This design was run with a modified .lib file in place of the original IHP SG13G2 PDK's. Gate delays, capacitances and power were changed (see the excerpt below), so these are not the results of the original IHP SG13G2. The PDK's .lef, .gds and wire RC files are unchanged.

$ cat src/rtl/core_run_ctrl.sv
// Run controller for the single-cycle MIPS core: stretched core reset, cycle
// counting, and run termination on a persistent masked status flag or a cycle budget.
module core_run_ctrl #(
  parameter int CNT_WIDTH   = 32,
  parameter int RST_HOLD    = 4,
  parameter int MAX_CYCLES  = 100,
  parameter int HALT_STABLE = 3,
  parameter int NUM_FLAGS   = 1
) (
  input  logic                 i_clk,
  input  logic                 rst_n,
  input  logic                 i_start,
  input  logic                 i_abort,
  input  logic [NUM_FLAGS-1:0] i_flags,
  input  logic [NUM_FLAGS-1:0] i_flag_mask,
  output logic                 o_core_rst_n,
  output logic                 o_running,
  output logic                 o_done,
  output logic                 o_timeout,
  output logic [CNT_WIDTH-1:0] o_cycle_count,
  output logic [NUM_FLAGS-1:0] o_halt_flags
);

  localparam int HOLD_W   = $clog2(RST_HOLD + 1);
  localparam int STABLE_W = $clog2(HALT_STABLE + 1);
  localparam bit HAS_TIMEOUT = (MAX_CYCLES != 0);
  localparam logic [CNT_WIDTH-1:0] LAST_CYCLE =
    CNT_WIDTH'((MAX_CYCLES == 0) ? 0 : MAX_CYCLES - 1);

  typedef enum logic [1:0] {ST_IDLE, ST_HOLD, ST_RUN, ST_DONE} state_t;

  state_t              state_reg;
  logic [1:0]          sync_reg;
  logic [HOLD_W-1:0]   hold_reg;
  logic [STABLE_W-1:0] stable_reg;

  logic [NUM_FLAGS-1:0] masked_flags;
  logic                 flag_hit;
  logic                 halt_now;
  logic                 timeout_now;
  logic                 cnt_max;

  // Assert asynchronously, release only after two clean edges.
  always_ff @(posedge i_clk or negedge rst_n) begin
    if (!rst_n) sync_reg <= 2'b00;
    else        sync_reg <= {sync_reg[0], 1'b1};
  end

  always_comb begin
    masked_flags = i_flags & i_flag_mask;
    flag_hit     = |masked_flags;
    halt_now     = flag_hit && (stable_reg == STABLE_W'(HALT_STABLE - 1));
    timeout_now  = HAS_TIMEOUT && (o_cycle_count == LAST_CYCLE);
    cnt_max      = &o_cycle_count;
  end

  always_ff @(posedge i_clk or negedge rst_n) begin
    if (!rst_n) begin
      state_reg     <= ST_IDLE;
      hold_reg      <= '0;
      stable_reg    <= '0;
      o_core_rst_n  <= 1'b0;
      o_running     <= 1'b0;
      o_done        <= 1'b0;
      o_timeout     <= 1'b0;
      o_cycle_count <= '0;
      o_halt_flags  <= '0;
    end else if (!sync_reg[1]) begin
      state_reg     <= ST_IDLE;
      hold_reg      <= '0;
      stable_reg    <= '0;
      o_core_rst_n  <= 1'b0;
      o_running     <= 1'b0;
      o_done        <= 1'b0;
      o_timeout     <= 1'b0;
      o_cycle_count <= '0;
      o_halt_flags  <= '0;
    end else begin
      case (state_reg)
        ST_IDLE, ST_DONE: begin
          if (i_abort) begin
            state_reg    <= ST_IDLE;
            o_core_rst_n <= 1'b0;
            o_running    <= 1'b0;
          end else if (i_start) begin
            state_reg     <= ST_HOLD;
            hold_reg      <= '0;
            stable_reg    <= '0;
            o_core_rst_n  <= 1'b0;
            o_running     <= 1'b0;
            o_done        <= 1'b0;
            o_timeout     <= 1'b0;
            o_cycle_count <= '0;
            o_halt_flags  <= '0;
          end
        end
        ST_HOLD: begin
          if (i_abort) begin
            state_reg    <= ST_IDLE;
            o_core_rst_n <= 1'b0;
            o_running    <= 1'b0;
          end else if (hold_reg == HOLD_W'(RST_HOLD)) begin
            state_reg    <= ST_RUN;
            o_core_rst_n <= 1'b1;
            o_running    <= 1'b1;
          end else begin
            hold_reg <= hold_reg + HOLD_W'(1);
          end
        end
        ST_RUN: begin
          if (i_abort) begin
            state_reg    <= ST_IDLE;
            o_core_rst_n <= 1'b0;
            o_running    <= 1'b0;
          end else if (halt_now) begin
            // Halt outranks a coincident timeout.
            state_reg    <= ST_DONE;
            o_running    <= 1'b0;
            o_done       <= 1'b1;
            o_halt_flags <= masked_flags;
          end else if (timeout_now) begin
            state_reg <= ST_DONE;
            o_running <= 1'b0;
            o_done    <= 1'b1;
            o_timeout <= 1'b1;
          end else begin
            if (!cnt_max) o_cycle_count <= o_cycle_count + CNT_WIDTH'(1);
            stable_reg <= flag_hit ? stable_reg + STABLE_W'(1) : '0;
          end
        end
        default: begin
          state_reg    <= ST_IDLE;
          o_core_rst_n <= 1'b0;
          o_running    <= 1'b0;
        end
      endcase
    end
  end

endmodule

$ cat config.mk
export PLATFORM = ihp-sg13g2
export DESIGN_NAME = core_run_ctrl
export DESIGN_NICKNAME = d
export VERILOG_FILES = /design/src/rtl/core_run_ctrl.sv
export SDC_FILE = /design/constraint.sdc
export NUM_CORES = 1
export LEC_CHECK = 0
export ABC_AREA = 1
export ABC_CLOCK_PERIOD_IN_PS = 2000
export BUFFER_PORTS_ARGS = -buffer_cell sg13g2_buf_2
export CORE_UTILIZATION = 50
export DETAILED_ROUTE_END_ITERATION = 7
export LIB_FILES = /design/modified/sg13g2_stdcell_typ_1p20V_25C.lib
export PLACE_DENSITY = 0.85
export SLEW_MARGIN = 20
export SYNTH_ARGS = -nofsm -noshare
export SYNTH_HDL_FRONTEND = slang
export SYNTH_SLANG_ARGS = --single-unit
$ cat constraint.sdc
create_clock -name i_clk -period 2 [get_ports i_clk]
set_input_delay 0.3 -clock i_clk [delete_from_list [all_inputs] [get_ports i_clk]]
set_output_delay 0.3 -clock i_clk [all_outputs]
set_load 0.03 [all_outputs]
$ cat ihp-sg13g2_excerpts/config.mk
# Some lines of ihp-sg13g2/config.mk
# The design's config.mk overrides what is set with ?=.
export DONT_USE_CELLS += \
sg13g2_lgcp_1 \
sg13g2_sighold \
sg13g2_slgcp_1 \
sg13g2_dfrbp_2
export MIN_ROUTING_LAYER    ?= Metal2
export MAX_ROUTING_LAYER    ?= Metal5
$ cat ihp-sg13g2_excerpts/tech.lef
# Some lines of ihp-sg13g2/lef/sg13g2_tech.lef
LAYER Metal1
  TYPE ROUTING ;
  DIRECTION HORIZONTAL ;
  PITCH 0.42 ;
  WIDTH 0.16 ;
END Metal1
LAYER Metal2
  TYPE ROUTING ;
  DIRECTION VERTICAL ;
  PITCH 0.48 ;
  WIDTH 0.20 ;
END Metal2
LAYER Metal3
  TYPE ROUTING ;
  DIRECTION HORIZONTAL ;
  PITCH 0.42 ;
  WIDTH 0.20 ;
END Metal3
LAYER Metal4
  TYPE ROUTING ;
  DIRECTION VERTICAL ;
  PITCH 0.48 ;
  WIDTH 0.20 ;
END Metal4
LAYER Metal5
  TYPE ROUTING ;
  DIRECTION HORIZONTAL ;
  PITCH 0.42 ;
  WIDTH 0.20 ;
END Metal5
# Some lines of ihp-sg13g2/lef/sg13g2_stdcell.lef
SITE CoreSite
  CLASS CORE ;
  SIZE 0.48 BY 3.78 ;
END CoreSite
$ cat ihp-sg13g2_excerpts/setRC.tcl
# Some lines of ihp-sg13g2/setRC.tcl
# Resistance in kohm and capacitance in pF, per um of wire. Final timing uses extracted values instead.
set_layer_rc -layer Metal2 -resistance 2.53519E-03 -capacitance 1.69121E-04
set_layer_rc -layer Metal3 -resistance 1.54329E-03 -capacitance 1.82832E-04
set_layer_rc -layer Metal4 -resistance 6.31424E-04 -capacitance 1.66454E-04
set_layer_rc -layer Metal5 -resistance 6.84051E-04 -capacitance 8.57431E-05
set_wire_rc -signal -resistance 2.07259E-03 -capacitance 1.73072E-04
set_wire_rc -clock -resistance 2.48603E-03 -capacitance 1.44812E-04
$ cat ihp-sg13g2_excerpts/modified/cells.lib
/* modified .lib (not the original values) */
/* An excerpt, not the whole library; the values are the modified ones that the flow read. It holds,
   for a selection of cell families, the type with the most instances after synthesis of the first
   run. It also covers part of the worst setup path after synthesis of the first run. Delay tables
   are given for some arcs of that path, cut to the rows and columns near its slews and loads. Of an
   arc's conditions, only those that set its delay on the path are kept. The other tables are
   samples, cut to their first index points. Other cells, attributes and tables are omitted. */
/* /design/modified/sg13g2_stdcell_typ_1p20V_25C.lib (modified) */
library (sg13g2_stdcell_typ_1p20V_25C) {
  delay_model : table_lookup;
  capacitive_load_unit (1,pf);
  leakage_power_unit : "1pW";
  time_unit : "1ns";
  voltage_unit : "1V";
  nom_voltage : 1.2;
  power_lut_template (POWER_7x7ds1) {
    variable_1 : input_transition_time;
    variable_2 : total_output_net_capacitance;
  }
  lu_table_template (TIMING_DELAY_7x7ds1) {
    variable_1 : input_net_transition;
    variable_2 : total_output_net_capacitance;
  }
  power_lut_template (passive_POWER_7x1ds1) {
    variable_1 : input_transition_time;
  }
  cell (sg13g2_a21oi_1) {
    area : 9.072;
    cell_leakage_power : 211.782;
    pin (Y) {
      direction : "output";
      function : "!((A1*A2)+B1)";
      max_capacitance : 0.3;
      timing () {
        related_pin : "A1";
        timing_sense : negative_unate;
        timing_type : combinational;
        cell_rise (TIMING_DELAY_7x7ds1) {
          index_1 ("0.0186, 0.0966");
          index_2 ("0.001, 0.0234");
          values ( \
            "0.0478484, 0.182277", \
            "0.0741008, 0.215385" \
          );
        }
      }
    }
    pin (A1) {
      direction : "input";
      capacitance : 0.00289336;
    }
    pin (A2) {
      direction : "input";
      capacitance : 0.00292751;
    }
    pin (B1) {
      direction : "input";
      capacitance : 0.00276316;
    }
  }
  cell (sg13g2_and2_1) {
    area : 9.072;
    cell_leakage_power : 181.645;
    pin (X) {
      direction : "output";
      function : "(A*B)";
      max_capacitance : 0.3;
      timing () {
        related_pin : "A";
        timing_sense : positive_unate;
        timing_type : combinational;
        cell_rise (TIMING_DELAY_7x7ds1) {
          index_1 ("0.0186, 0.0966, 0.174");
          index_2 ("0.001, 0.0234, 0.039");
          values ( \
            "0.0583418, 0.118872, 0.157331", \
            "0.0866687, 0.148056, 0.186447", \
            "0.105258, 0.167372, 0.205962" \
          );
        }
      }
    }
    pin (A) {
      direction : "input";
      capacitance : 0.00226288;
    }
    pin (B) {
      direction : "input";
      capacitance : 0.00225715;
    }
  }
  cell (sg13g2_buf_2) {
    area : 9.072;
    cell_leakage_power : 312.257;
    pin (X) {
      direction : "output";
      function : "A";
      max_capacitance : 0.6;
    }
    pin (A) {
      direction : "input";
      capacitance : 0.00306453;
    }
  }
  cell (sg13g2_buf_4) {
    area : 14.5152;
    pin (X) {
      direction : "output";
      function : "A";
      max_capacitance : 1.2;
      timing () {
        related_pin : "A";
        timing_sense : positive_unate;
        timing_type : combinational;
        cell_rise (TIMING_DELAY_7x7ds1) {
          index_1 ("0.0186, 0.0966, 0.174");
          index_2 ("0.001, 0.0936, 0.156");
          values ( \
            "0.0453521, 0.0937421, 0.121916", \
            "0.0720397, 0.121187, 0.149214", \
            "0.0909242, 0.141654, 0.169573" \
          );
        }
      }
    }
    pin (A) {
      direction : "input";
      capacitance : 0.00433152;
    }
  }
  cell (sg13g2_dfrbpq_1) {
    area : 48.9888;
    cell_leakage_power : 1194.61;
    pin (Q) {
      direction : "output";
      function : "IQ";
      max_capacitance : 0.3;
      timing () {
        related_pin : "CLK";
        timing_sense : non_unate;
        timing_type : rising_edge;
        cell_rise (TIMING_DELAY_7x7ds1) {
          index_1 ("0.0186, 0.0966, 0.174");
          index_2 ("0.0234, 0.039, 0.0648");
          values ( \
            "0.259221, 0.3099, 0.393988", \
            "0.303851, 0.354667, 0.438336", \
            "0.333742, 0.384545, 0.468201" \
          );
        }
      }
    }
    pin (CLK) {
      direction : "input";
      capacitance : 0.00254811;
      internal_power () {
        rise_power (passive_POWER_7x1ds1) {
          index_1 ("0.0186, 0.0966");
          values ( \
            "0.0183377, 0.0176964" \
          );
        }
      }
    }
    pin (D) {
      direction : "input";
      capacitance : 0.00130605;
    }
    pin (RESET_B) {
      direction : "input";
      capacitance : 0.00467973;
    }
    ff (IQ,IQN) {
      clear : "RESET_B'";
      clocked_on : "CLK";
      next_state : "D";
    }
  }
  cell (sg13g2_inv_1) {
    area : 5.4432;
    cell_leakage_power : 75.6038;
    pin (Y) {
      direction : "output";
      function : "!(A)";
      max_capacitance : 0.3;
    }
    pin (A) {
      direction : "input";
      capacitance : 0.0026954;
    }
  }
  cell (sg13g2_inv_2) {
    area : 7.2576;
    pin (Y) {
      direction : "output";
      function : "!(A)";
      max_capacitance : 0.6;
      timing () {
        related_pin : "A";
        timing_sense : negative_unate;
        timing_type : combinational;
        cell_rise (TIMING_DELAY_7x7ds1) {
          index_1 ("0.0186, 0.0966, 0.174");
          index_2 ("0.001, 0.0468");
          values ( \
            "0.0110867, 0.0522673", \
            "0.0208714, 0.0785639", \
            "0.0256224, 0.0992651" \
          );
        }
      }
    }
    pin (A) {
      direction : "input";
      capacitance : 0.00533439;
    }
  }
  cell (sg13g2_nand2_1) {
    area : 7.2576;
    cell_leakage_power : 176.303;
    pin (Y) {
      direction : "output";
      function : "!(A*B)";
      max_capacitance : 0.3;
      internal_power () {
        related_pin : "B";
        rise_power (POWER_7x7ds1) {
          index_1 ("0.0186, 0.0966");
          index_2 ("0.001, 0.0234, 0.039");
          values ( \
            "0.00268541, 0.00288852, 0.00285454", \
            "0.0024754, 0.00270112, 0.00270827" \
          );
        }
      }
    }
    pin (A) {
      direction : "input";
      capacitance : 0.00331882;
    }
    pin (B) {
      direction : "input";
      capacitance : 0.00342484;
    }
  }
  cell (sg13g2_nand4_1) {
    area : 10.8864;
    pin (Y) {
      direction : "output";
      function : "!(A*B*C*D)";
      max_capacitance : 0.3;
      timing () {
        related_pin : "A";
        timing_sense : negative_unate;
        timing_type : combinational;
        cell_fall (TIMING_DELAY_7x7ds1) {
          index_1 ("0.0966, 0.174");
          index_2 ("0.001, 0.0234, 0.039");
          values ( \
            "0.0807853, 0.261416, 0.380691", \
            "0.0986519, 0.293663, 0.413689" \
          );
        }
      }
    }
    pin (A) {
      direction : "input";
      capacitance : 0.00330168;
    }
    pin (B) {
      direction : "input";
      capacitance : 0.00346189;
    }
    pin (C) {
      direction : "input";
      capacitance : 0.00348343;
    }
    pin (D) {
      direction : "input";
      capacitance : 0.00344924;
    }
  }
  cell (sg13g2_nor2_1) {
    area : 7.2576;
    cell_leakage_power : 151.75;
    pin (Y) {
      direction : "output";
      function : "!(A+B)";
      max_capacitance : 0.3;
      timing () {
        related_pin : "B";
        timing_sense : negative_unate;
        timing_type : combinational;
        cell_fall (TIMING_DELAY_7x7ds1) {
          index_1 ("0.0186, 0.0966");
          index_2 ("0.001, 0.0234");
          values ( \
            "0.0210612, 0.070791", \
            "0.0414686, 0.11499" \
          );
        }
      }
    }
    pin (A) {
      direction : "input";
      capacitance : 0.0031319;
    }
    pin (B) {
      direction : "input";
      capacitance : 0.00300663;
    }
  }
  cell (sg13g2_o21ai_1) {
    area : 9.072;
    cell_leakage_power : 168.431;
    pin (Y) {
      direction : "output";
      function : "!((A1+A2)*B1)";
      max_capacitance : 0.3;
      timing () {
        related_pin : "B1";
        timing_sense : negative_unate;
        timing_type : combinational;
        when : "(!A1 * A2)";
        cell_rise (TIMING_DELAY_7x7ds1) {
          index_1 ("0.0186, 0.0966, 0.174");
          index_2 ("0.001, 0.0234, 0.039");
          values ( \
            "0.0222796, 0.0882835, 0.132728", \
            "0.0424932, 0.125168, 0.170579", \
            "0.0531355, 0.155933, 0.205063" \
          );
        }
      }
      internal_power () {
        related_pin : "B1";
        rise_power (POWER_7x7ds1) {
          index_1 ("0.0186, 0.0966");
          index_2 ("0.001, 0.0234, 0.039");
          values ( \
            "0.0027273, 0.00355435, 0.00354208", \
            "0.00248032, 0.00317425, 0.00323701" \
          );
        }
      }
    }
    pin (A1) {
      direction : "input";
      capacitance : 0.00306811;
    }
    pin (A2) {
      direction : "input";
      capacitance : 0.00303995;
    }
    pin (B1) {
      direction : "input";
      capacitance : 0.00292076;
    }
  }
  cell (sg13g2_or3_1) {
    area : 12.7008;
    cell_leakage_power : 135.335;
    pin (X) {
      direction : "output";
      function : "(A+B+C)";
      max_capacitance : 0.3;
      timing () {
        related_pin : "A";
        timing_sense : positive_unate;
        timing_type : combinational;
        cell_rise (TIMING_DELAY_7x7ds1) {
          index_1 ("0.0186, 0.0966");
          index_2 ("0.001, 0.0234");
          values ( \
            "0.0581008, 0.118977", \
            "0.0948978, 0.156129" \
          );
        }
      }
    }
    pin (A) {
      direction : "input";
      capacitance : 0.00280177;
    }
    pin (B) {
      direction : "input";
      capacitance : 0.00272984;
    }
    pin (C) {
      direction : "input";
      capacitance : 0.00259533;
    }
  }
  cell (sg13g2_tiehi) {
    area : 7.2576;
    cell_leakage_power : 88.2605;
    pin (L_HI) {
      direction : "output";
      function : "1";
    }
  }
  cell (sg13g2_xnor2_1) {
    area : 14.5152;
    cell_leakage_power : 290.203;
    pin (Y) {
      direction : "output";
      function : "!(A^B)";
      max_capacitance : 0.3;
      timing () {
        related_pin : "A";
        timing_sense : non_unate;
        timing_type : combinational;
        cell_rise (TIMING_DELAY_7x7ds1) {
          index_1 ("0.0186, 0.0966");
          index_2 ("0.001, 0.0234");
          values ( \
            "0.0353575, 0.12117", \
            "0.0532596, 0.142079" \
          );
        }
      }
    }
    pin (A) {
      direction : "input";
      capacitance : 0.0069148;
    }
    pin (B) {
      direction : "input";
      capacitance : 0.00625862;
    }
  }
}
# results with the modified .lib
# == Word-level counts from Yosys, hierarchy flattened ==
# Index checks and enable logic that the tools add are counted.
# totals
inputBits,6
elab_cells,106
register_bits,46
output_inout_bits,37
# op_classes
addsub,3
mux,57
bitwise,1
n_eq_ne,23
reduce_logical,12
# ops
cell,count
$mux 32,7
$pmux 32 s2,1
$ne 3x3->1 const B,11
$add 32x1->32 const B,1
$eq 32x7->1 const B,1
$reduce_and 32->1,1
$mux 2,15
$mux 1,21
$mux 3,5
$reduce_and 5->1,3
$ne 4x4->1 const B,3
$reduce_and 6->1,2
$reduce_and 7->1,1
$eq 2x2->1 const B,3
$ne 3x1->1 const B,2
$pmux 1 s2,3
$pmux 1 s3,2
$pmux 2 s3,1
$pmux 3 s2,1
$reduce_and 3->1,2
$ne 5x5->1 const B,1
$pmux 2 s2,1
$add 3x1->3 const B,1
$eq 3x3->1 const B,1
other kinds (6),6

# == Longest topological paths before layout ==
# Gate-level depths: netlist of the first run.
# depth
word_depth,7
ltp_mapped,17
depth_no_buf,16

# == Worst setup path before layout of the first run ==
# No wires, ideal clock.
# synth_timing
path_type,reg-to-reg
from,register o_cycle_count[0]
to,register o_cycle_count[15]
n_path_buf,1
required_time_ns,1.854
setup_ns,0.146
stages_incl_launch_ff,16
t_arrival_ns,1.939
slack_ns,-0.084
synth_period_minus_slack_ns,2.084
path_cell_list,dfrbpq_1 nand2_2 nor3_2 nand4_1 nor3_2 nand4_1 nor3_2 nand4_1 nor3_2 nand2_2 nor4_2 nor2_1 inv_2 buf_4 nand2_1 o21ai_1
# synth_via
elab_chain_cells,7
word_cells_on_any_way,12
classes_between,1 x add/sub; 3 x eq/ne; 6 x mux; 2 x reduce/logical
# synth_rtl
element,line_no,text
start: declaration,20,"output logic [CNT_WIDTH-1:0] o_cycle_count,"
start signal: assignment,127,if (!cnt_max) o_cycle_count <= o_cycle_count + CNT_WIDTH'(1);
$add 32x1->32,127,
$mux 32,127,
$mux 32,121,end else if (timeout_now) begin
$mux 32,115,end else if (halt_now) begin
$mux 32,111,if (i_abort) begin
$pmux 32 s2,79,case (state_reg)
$mux 32,68,end else if (!sync_reg[1]) begin
# Parallel ways exist; a longest one is shown, timed or not. The select of a mux whose other input is x is not followed.
# A chain may end at the register's enable or synchronous reset.

# == Worst setup path in the final report of the first run ==
# layout_timing
from,register o_cycle_count[0]
to,register o_cycle_count[9]
# The elaborated chain is that of the path after synthesis.

# == The excerpt's cells in the synthesized netlist of the first run ==
# synth_cell_usage
cell,count,total_area_um2
o21ai_1,54,489.9
inv_1,54,293.9
nand2_1,49,355.6
nor2_1,49,355.6
dfrbpq_1,46,2253.5
nand4_1,12,130.6
a21oi_1,9,81.6
buf_2,4,36.3
xnor2_1,3,43.5
buf_4,1,14.5
or3_1,1,12.7
and2_1,1,9.1
inv_2,1,7.3
tiehi,1,7.3
types not in the excerpt (12),54,566.1
all cells,339,4657.6

# == Cell delays on the worst setup path before layout of the first run ==
# No wires, ideal clock.
# synth_path_start
path_type,reg-to-reg
launch_clk_at_ns,0.0000
# synth_path_arcs
cell,arc,edges,input_slew_ns,load_cap_pF,arc_delay_ns
dfrbpq_1,CLK to Q,rise to rise,0.0000,0.0427,0.3113
nand2_2,B to Y,rise to fall,0.2111,0.0145,0.1122
nor3_2,C to Y,fall to rise,0.0824,0.0130,0.1161
nand4_1,A to Y,rise to fall,0.1194,0.0111,0.1697
nor3_2,C to Y,fall to rise,0.1697,0.0130,0.1373
nand4_1,A to Y,rise to fall,0.1306,0.0144,0.2008
nor3_2,C to Y,fall to rise,0.2010,0.0154,0.1550
nand4_1,A to Y,rise to fall,0.1477,0.0056,0.1313
nor3_2,C to Y,fall to rise,0.1229,0.0192,0.1549
nand2_2,A to Y,rise to fall,0.1586,0.0117,0.0884
nor4_2,D to Y,fall to rise,0.0674,0.0031,0.0865
nor2_1,B to Y,rise to fall,0.0955,0.0169,0.0931
inv_2,A to Y,fall to rise,0.0684,0.0211,0.0400
buf_4,A to X,rise to rise,0.0357,0.0332,0.0681
nand2_1,A to Y,rise to fall,0.0322,0.0028,0.0408
o21ai_1,B1 to Y,fall to rise,0.0563,0.0013,0.0330
# synth_capture
t_arrival_ns,1.9387
required_time_ns,1.8542
slack_ns,-0.0844

# results with the modified .lib
==> results of run 1 <==
Yosys cell counts (2+ instances only):
cell type,n
a21o_1,3
a21oi_1,9
buf_1,4
buf_2,4
dfrbpq_1,46
inv_1,54
nand2_1,49
nand2_2,2
nand3_1,10
nand3b_1,4
nand4_1,12
nor2_1,49
nor3_1,16
nor3_2,4
nor4_1,7
o21ai_1,54
xnor2_1,3
metrics by stage:
| stage | power [W] | util [%] | area [um2] | hold slack, ns |
|---|---|---|---|---|
| floorplan | 0.00219 | - | 4680 | 0.215 |
| global placement | 0.00222 | 56.7 | 5140 | 0.215 |
| detailed placement | 0.00222 | 56.7 | 5140 | 0.216 |
| CTS | 0.00266 | 58.9 | 5350 | 0.225 |
| global route | 0.00275 | 63.1 | 5730 | 0.238 |
| finish | 0.00269 | 63.1 | 5730 | 0.225 |
area by class of cell:
class                      instances  area share (%)
clock buffer                      14            2.91
clock inverter                     2           0.190
inverter                          55            5.26
multi-input combinational        228            36.1
sequential                        46            39.5
tie                                1           0.127
timing repair buffer             101            15.9
worst reg2reg max path, delay by kind of cell (launching register included):
family / cells / stage delay [ns]
flip-flops: 1 / 0.23
AO/OA/AOI/OAI: 1 / 0.06
buffers and inverters: 21 / 0.92
AND/OR/NAND/NOR: 7 / 0.64
cells by family (layout without fill, tap and decap cells):
kind of cell / after synthesis / count (layout) / synth area share [%]
buffers and inverters: 64 / 172 / 8.18
xor gates and xnor gates: 3 / 3 / 0.935
and+or+nand+nor: 159 / 159 / 29.3
DFF: 46 / 46 / 48.4
other: 1 / 1 / 0.156
AOI/OAI and AO/OA: 66 / 66 / 13.1
power breakdown:
| group | internal [W] | switching, W | total, W |
|---|---|---|---|
| Sequential | 0.00209 | 0.00000494 | 0.00210 |
| Combinational | 0.0000628 | 0.0000815 | 0.000144 |
| Clock | 0.000241 | 0.000206 | 0.000447 |
metal layers:
layer | part of all wire, % | up-vias | wire, um
Metal1 | - | 1364 | -
Metal2 | 54 | 1168 | 5130
Metal3 | 39 | 110 | 3740
Metal4 | 7.4 | 2 | 705
Metal5 | 0.021 | - | 2
how the worst max path moves through the flow:
stage | from | endpoint | cells past startpoint
6_report | o_cycle_count[0]$_DFFE_PN0P_ | o_cycle_count[9]$_DFFE_PN0P_ | 29
5_1_grt | o_cycle_count[6]$_DFFE_PN0P_ | o_cycle_count[30]$_DFFE_PN0P_ | 18
4_1_cts | o_cycle_count[0]$_DFFE_PN0P_ | o_cycle_count[9]$_DFFE_PN0P_ | 17
3_5_place_dp | o_cycle_count[0]$_DFFE_PN0P_ | o_cycle_count[9]$_DFFE_PN0P_ | 15
3_3_place_gp | o_cycle_count[0]$_DFFE_PN0P_ | o_cycle_count[9]$_DFFE_PN0P_ | 15
2_1_floorplan | o_cycle_count[0]$_DFFE_PN0P_ | o_cycle_count[27]$_DFFE_PN0P_ | 12
what timing repair did:
action | CTS | global route
pin swaps | 0 | 13
gates resized for setup | 0 | 34
setup buffers | 3 | 32
endpoints found under the setup margin | 31 | 31
==> metrics.md, run 1 <==
| Metric | Value |
|---|---|
| Hold path endpoint | `sync_reg[1]$_DFF_PN0_` |
| Vias/cell | `5.91` |
| Crit path kind | `reg2reg` |
| Layout Skew | `0.00552 ns` |
| Largest net degree at the start of global routing | `9` |
| Die Wd | `132 um` |
| Antenna diodes | `0` |
| CP Data Arrival Time | `1.99 ns` |
| Most common cell after layout, fill and taps aside | `inv_1` |
| Worst IR drop on VDD | `0.00562 V` |
| Actual slew at the worst max-slew pin | `0.298 ns` |
| Share of layout cells above drive strength 1 | `20.1%` |
| Static Leak | `392 nW` |
| Crit path largest cell delay | `0.23 ns` |
| Yosys top cell area share | `48.4%` |
| Vias in the first global route | `2344` |
| Starting density of the core | `51.3%` |
| Commonest cells after routing, fill and taps aside | `inv_1 (56), o21ai_1 (54), buf_2 (51)` |
| Synth area leaders | `dfrbpq_1 (48%), o21ai_1 (11%), nand2_1 (7.6%), nor2_1 (7.6%), inv_1 (6.3%)` |
| Worst-path fanout max | `8` |
| CTS buffer count | `9` |
| Syn avg cell area | `13.7 um2` |
| Worst R2R End | `o_cycle_count[9]$_DFFE_PN0P_` |
| Final #Nets | `448` |
| Mapped Nets | `345` |
| Worst min-delay path class | `reg2reg` |
| Setup violations, final | `0` |
| All-layer global routing usage | `7.13%` |
| Area delta synth->final | `23.0%` |
| Antenna violation net count after detailed routing | `0` |
| Max Freq | `0.502 GHz` |
| Dominant synthesized flop cell | `dfrbpq_1` |
| Metal4 Resource Use GR | `0%` |
| Clock Path Buffers | `2` |
| Power Dens Cells | `469 nW/um2` |
| Worst path slowest cell | `dfrbpq_2` |
| Routed WL | `9580 um` |
| CP Data Required Time | `2.00 ns` |
| Routability cong. | `0.484` |
| Global-route wire length before repair | `14100 um` |
| CP top delay family | `buffers and inverters` |
| Clock slew at reported path FFs | `0.03 ns` |
| Seq/Total Area, Yosys | `48.4%` |
| CTS tree | `done` |
| Std cell rows | `25` |
| Setup TNS | `0 ns` |
| H-Tree Depth | `3` |
| Type of origin of the critical path | `flop` |
| GRT busiest layer | `Metal2` |
| # port buffers | `42` |
| Drt initial violations | `279` |
| Max-slew headroom | `88.1%` |
| Drt wl/cell | `21.4 um` |
| Fin crit period | `1.99 ns` |
| Detailed-route DRC error count | `0` |
| Worst-skew pair later-pin latency | `0.14 ns` |
| Final HPWL DP | `6750 um` |
| Metal3 GRT Util | `10.3%` |
| Critical Path End Type | `flop` |
| Final max-slew violation count | `0` |
| Reg area | `2260 um2` |
| Hold Path Stages | `0` |
| Period utilisation layout | `99.7%` |
| FF-to-FF Start | `o_cycle_count[0]$_DFFE_PN0P_` |
| Reg2reg path depth | `29` |
| Max reg flops | `32` |
| Area leader, netlist | `dfrbpq_1` |
| # IOs | `43` |
| DP Cell Count | `396` |
| Synth Warn # | `1` |
| Metal2 usage | `19.5%` |
| Max-fanout violation count | `0` |
| TritonRoute pass-1 iters | `4` |
| CTS Sinks | `46` |
| CP Buf/Inv Count | `21` |
| TAP cells | `0` |
| Initial antenna violation count | `0` |
| Max-cap viol count | `0` |
| Status | `finished, final reports clean` |
| CORE AREA | `9070 um2` |
| Fin worst setup slack | `0.00610 ns` |
| Vias | `2644` |
| CTS Hold Bufs | `0` |
| Grt total ovfl | `0` |
| Area of the multi-input gates | `2070 um2` |
| Die height | `132 um` |
| DIE AREA | `17300 um2` |
| Seq cells post-synth | `46` |
| Most Frequent Cell on Critical Path | `buf_1` |
| Reg-to-reg slack, setup | `0.006 ns` |
| CTS root buffer | `buf_4` |
| Post-route insts no fill | `447` |
| Setup WS pre-CTS | `-0.131 ns` |
| Hold Startpoint | `sync_reg[0]$_DFF_PN0_` |
| Final hold vios | `0` |
| Fillcell total | `458` |
| RSZ-0062 raised after global routing | `true` |
| Post-Syn Area | `4660 um2` |
| Syn Inst Count | `339` |
| Synth unique cells | `26` |
No activity file was read; power rests on OpenSTA's default activity.
==> run 2: changes to the inputs <==
--- a/config.mk
+++ b/config.mk
@@ -5,7 +5,6 @@
 export SDC_FILE = /design/constraint.sdc
 export NUM_CORES = 1
 export LEC_CHECK = 0
-export ABC_AREA = 1
 export ABC_CLOCK_PERIOD_IN_PS = 2000
 export BUFFER_PORTS_ARGS = -buffer_cell sg13g2_buf_2
 export CORE_UTILIZATION = 50
# results with the modified .lib
==> metrics.md, run 2 <==
| Metric | Value |
|---|---|
| Status | `finished, final reports clean (unchanged)` |
| Post-route insts no fill | `370 (was 447)` |
| Sw power | `0.000245 W (was 0.000293 W)` |
| Antenna violation net count after detailed routing | `0 (unchanged)` |
| Clock Path Buffers | `2 (unchanged)` |
| Hold path endpoint | `sync_reg[1]$_DFF_PN0_ (unchanged)` |
| Wl on Metal2 | `4930 um (was 5130 um)` |
| Layout Skew | `0.00357 ns (was 0.00552 ns)` |
| Compound-cell area share of the yosys netlist | `20.2% (was 13.1%)` |
| Worst-path fanout max | `8 (unchanged)` |
| Most common cell after layout, fill and taps aside | `o21ai_1 (was inv_1)` |
| Worst-skew pair later-pin latency | `0.14 ns (about the same)` |
| # port buffers | `42 (unchanged)` |
| Post-Syn Area | `4690 um2 (was 4660 um2)` |
| Post-route total power | `0.00256 W (was 0.00269 W)` |
| CP Buf/Inv Count | `0 (was 21)` |
| Crit path largest cell delay | `0.44 ns (was 0.23 ns)` |
| Period utilisation layout | `89.2% (was 99.7%)` |
| Routed WL | `9220 um (was 9580 um)` |
| Fin crit period | `1.78 ns (was 1.99 ns)` |
| Max-slew headroom | `82.4% (was 88.1%)` |
| Area delta synth->final | `12.4% (was 23.0%)` |
| Detailed-route DRC error count | `0 (unchanged)` |
| Postcts setup bufs | `0 (was 3)` |
| Cell Chain, Critical Path | `nor2b_1, and2_1, a221oi_1, nand3_1, nor3_1, a21o_1` |
| Metal4 WL post-DR | `358 um (was 705 um)` |
| Static Leak | `418 nW (was 392 nW)` |
| Setup TNS | `0 ns (unchanged)` |
| Power Dens Cells | `485 nW/um2 (was 469 nW/um2)` |
| Final HPWL DP | `7060 um (was 6750 um)` |
| Post-CTS sizing | `0 (unchanged)` |
| Final max-slew violation count | `0 (unchanged)` |
| Syn avg cell area | `15.3 um2 (was 13.7 um2)` |
| Syn Inst Count | `307 (was 339)` |
| CORE AREA | `9120 um2 (was 9070 um2)` |
| Most frequent cell after synthesis | `o21ai_1` |
| Max-cap viol count | `0 (unchanged)` |
| Vias/cell | `6.76 (was 5.91)` |
| Synth top cells by count | `o21ai_1 (49), dfrbpq_1 (46), a21oi_1 (33) (was inv_1 (54), o21ai_1 (54), nand2_1 (49), nor2_1 (49), dfrbpq_1 (46))` |
| Dominant synthesized flop cell | `dfrbpq_1 (unchanged)` |
| Starting density of the core | `51.5% (was 51.3%)` |
| Synth Warn # | `1 (unchanged)` |
| Clock share of power | `15.7% (was 16.6%)` |
| DIE AREA | `17400 um2 (was 17300 um2)` |
| Main combinational cell family by area after synthesis | `simple AND/OR/NAND/NOR gates (unchanged)` |
| Worst path slowest cell | `nand3_1 (was dfrbpq_2)` |
| Worst IR drop on VDD | `0.00322 V (was 0.00562 V)` |
| Sequential power share | `81.5% (was 78.0%)` |
| Reg2reg path depth | `6 (was 29)` |
| TAP cells | `0 (unchanged)` |
| CP Data Required Time | `2.01 ns (was 2.00 ns)` |
| Final hold vios | `0 (unchanged)` |
| Area of the multi-input gates | `2250 um2 (was 2070 um2)` |
| FF-to-FF Start | `state_reg[0]$_DFFE_PN0P_ (was o_cycle_count[0]$_DFFE_PN0P_)` |
| CTS buffer count | `9 (unchanged)` |
| Routed wl Metal3 | `3940 um (was 3740 um)` |
| Actual slew at the worst max-slew pin | `0.441 ns (was 0.298 ns)` |
| Critical Path End Type | `flop (unchanged)` |
| Simple-gate area share of the yosys netlist | `27.4% (was 29.3%)` |
| Setup violations, final | `0 (unchanged)` |
| Max Freq | `0.561 GHz (was 0.502 GHz)` |
| Switching share of power | `9.59% (was 10.9%)` |
| Drt initial violations | `296 (was 279)` |
| Seq cells post-synth | `46 (unchanged)` |
| Yosys top cell area share | `48.0% (was 48.4%)` |
| CTS Sinks | `46 (unchanged)` |
| Vias in the first global route | `2367 (was 2344)` |
| Antenna diodes | `0 (unchanged)` |
| CTS tree | `done (unchanged)` |
| Final core utilization | `57.9% (was 63.1%)` |
| RSZ-0062 raised after global routing | `false (was true)` |
| Grt total ovfl | `0 (unchanged)` |
| Final #Nets | `376 (was 448)` |
| Crit path kind | `reg2reg (unchanged)` |
| Initial antenna violation count | `0 (unchanged)` |
| Die height | `132 um (about the same)` |
| CP Data Arrival Time | `1.79 ns (was 1.99 ns)` |
| Die Wd | `132 um (about the same)` |
| CTS root buffer | `buf_4 (unchanged)` |
| Logic pwr share | `2.8% (was 5.4%)` |
| TritonRoute pass-1 iters | `4 (unchanged)` |
| Max-fanout violation count | `0 (unchanged)` |
| Reg area | `2250 um2 (was 2260 um2)` |
| Worst min-delay path class | `reg2reg (unchanged)` |
| Vias | `2503 (was 2644)` |
| Seq/Total Area, Yosys | `48.0% (was 48.4%)` |
| Reg-to-reg slack, setup | `0.22 ns (was 0.006 ns)` |
| Worst R2R End | `o_cycle_count[10]$_DFFE_PN0P_ (was o_cycle_count[9]$_DFFE_PN0P_)` |
| # IOs | `43 (unchanged)` |
| Synth area leaders | `dfrbpq_1 (48%), o21ai_1 (9.5%), a21oi_1 (6.4%), nor2_1 (4.6%), nor4_1 (3.7%) (was dfrbpq_1 (48%), o21ai_1 (11%), nand2_1 (7.6%), nor2_1 (7.6%), inv_1 (6.3%))` |
| DP Cell Count | `359 (was 396)` |
| Largest net degree at the start of global routing | `9 (unchanged)` |
| All-layer global routing usage | `7.46% (was 7.13%)` |
| Hold Startpoint | `sync_reg[0]$_DFF_PN0_ (unchanged)` |
| CP top delay family | `simple AND/OR/NAND/NOR gates (was buffers and inverters)` |
| Synth unique cells | `30 (was 26)` |
| Routability cong. | `0.490 (was 0.484)` |
| Cell-internal power | `0.00231 W (was 0.00240 W)` |
| Fillcell total | `520 (was 458)` |
| Area share of xor/xnor cells in the synthesized design | `0% (was 0.935%)` |
| Global-route wire length before repair | `14900 um (was 14100 um)` |
| Mux share of post-synthesis cell area | `0.387% (was 0%)` |
| Commonest cells after routing, fill and taps aside | `o21ai_1 (49), dfrbpq_1 (46), buf_2 (42) (was inv_1 (56), o21ai_1 (54), buf_2 (51))` |
| Area leader, netlist | `dfrbpq_1 (unchanged)` |
| H-Tree Depth | `3 (unchanged)` |
| Share of layout cells above drive strength 1 | `15.1% (was 20.1%)` |
| Std cell rows | `25 (unchanged)` |
| Drt wl/cell | `24.9 um (was 21.4 um)` |
| Hold Path Stages | `0 (unchanged)` |
| Max reg flops | `32 (unchanged)` |
| Type of origin of the critical path | `flop (unchanged)` |
| Mapped Nets | `313 (was 345)` |
| CTS Hold Bufs | `0 (unchanged)` |
| Clock slew at reported path FFs | `0.03 ns (about the same)` |
run 2: power groups by stage:
stage | sequential, W | combinational, W | clock, W
5_1_grt | 0.00208 | 0.0000784 | 0.000444
6_report | 0.00208 | 0.0000710 | 0.000403
4_1_cts | 0.00208 | 0.0000713 | 0.000407
3_5_place_dp | 0.00210 | 0.0000710 | 0
3_3_place_gp | 0.00210 | 0.0000690 | 0
2_1_floorplan | 0.00210 | 0.0000391 | 0
run 2: cell type report:
cell class / count / share of cell area (%)
flip-flops and latches: 46 / 42.7
clock inverters: 2 / 0.206
clock buffers: 9 / 2.48
multi-input cells: 234 / 42.7
tie cells: 1 / 0.138
inverters: 12 / 1.24
repair buffers: 66 / 10.5
run 2: layer usage:
metal / global-route usage, % / part of all wire [%] / vias up
Metal1: - / - / 1279
Metal2: 20.4 / 53 / 1158
Metal3: 10.6 / 43 / 66
Metal4: 0.108 / 3.9 / 0
Metal5: 0 / 0 / -
run 2: worst max-delay path by stage:
stage / startpoint / to / slack (ns) / cells past startpoint
after floorplan: o_cycle_count[8]$_DFFE_PN0P_ / o_cycle_count[26]$_DFFE_PN0P_ / 0.47 / 7
after global placement: o_cycle_count[23]$_DFFE_PN0P_ / o_cycle_count[0]$_DFFE_PN0P_ / 0.28 / 8
after detailed placement: o_cycle_count[23]$_DFFE_PN0P_ / o_cycle_count[0]$_DFFE_PN0P_ / 0.26 / 8
after CTS: o_cycle_count[23]$_DFFE_PN0P_ / o_cycle_count[0]$_DFFE_PN0P_ / 0.23 / 8
after global routing: state_reg[0]$_DFFE_PN0P_ / o_cycle_count[10]$_DFFE_PN0P_ / 0.06 / 6
final: state_reg[0]$_DFFE_PN0P_ / o_cycle_count[10]$_DFFE_PN0P_ / 0.22 / 6
run 2: cell families after synthesis:
kind of cell / Yosys count
AND/OR/NAND/NOR: 135
AO/OA/AOI/OAI: 98
multiplexers: 1
flip-flops: 46
other: 1
buffers and inverters: 26
run 2: metrics by stage:
step / instance area (um2) / hold slack, ns / setup WS, ns
global placement: 5130 / 0.217 / 0.283
CTS: 5280 / 0.225 / 0.233
global route: 5280 / 0.225 / 0.0644
floorplan: 4690 / 0.215 / 0.465
detailed placement: 5130 / 0.218 / 0.261
finish: 5280 / 0.226 / 0.216
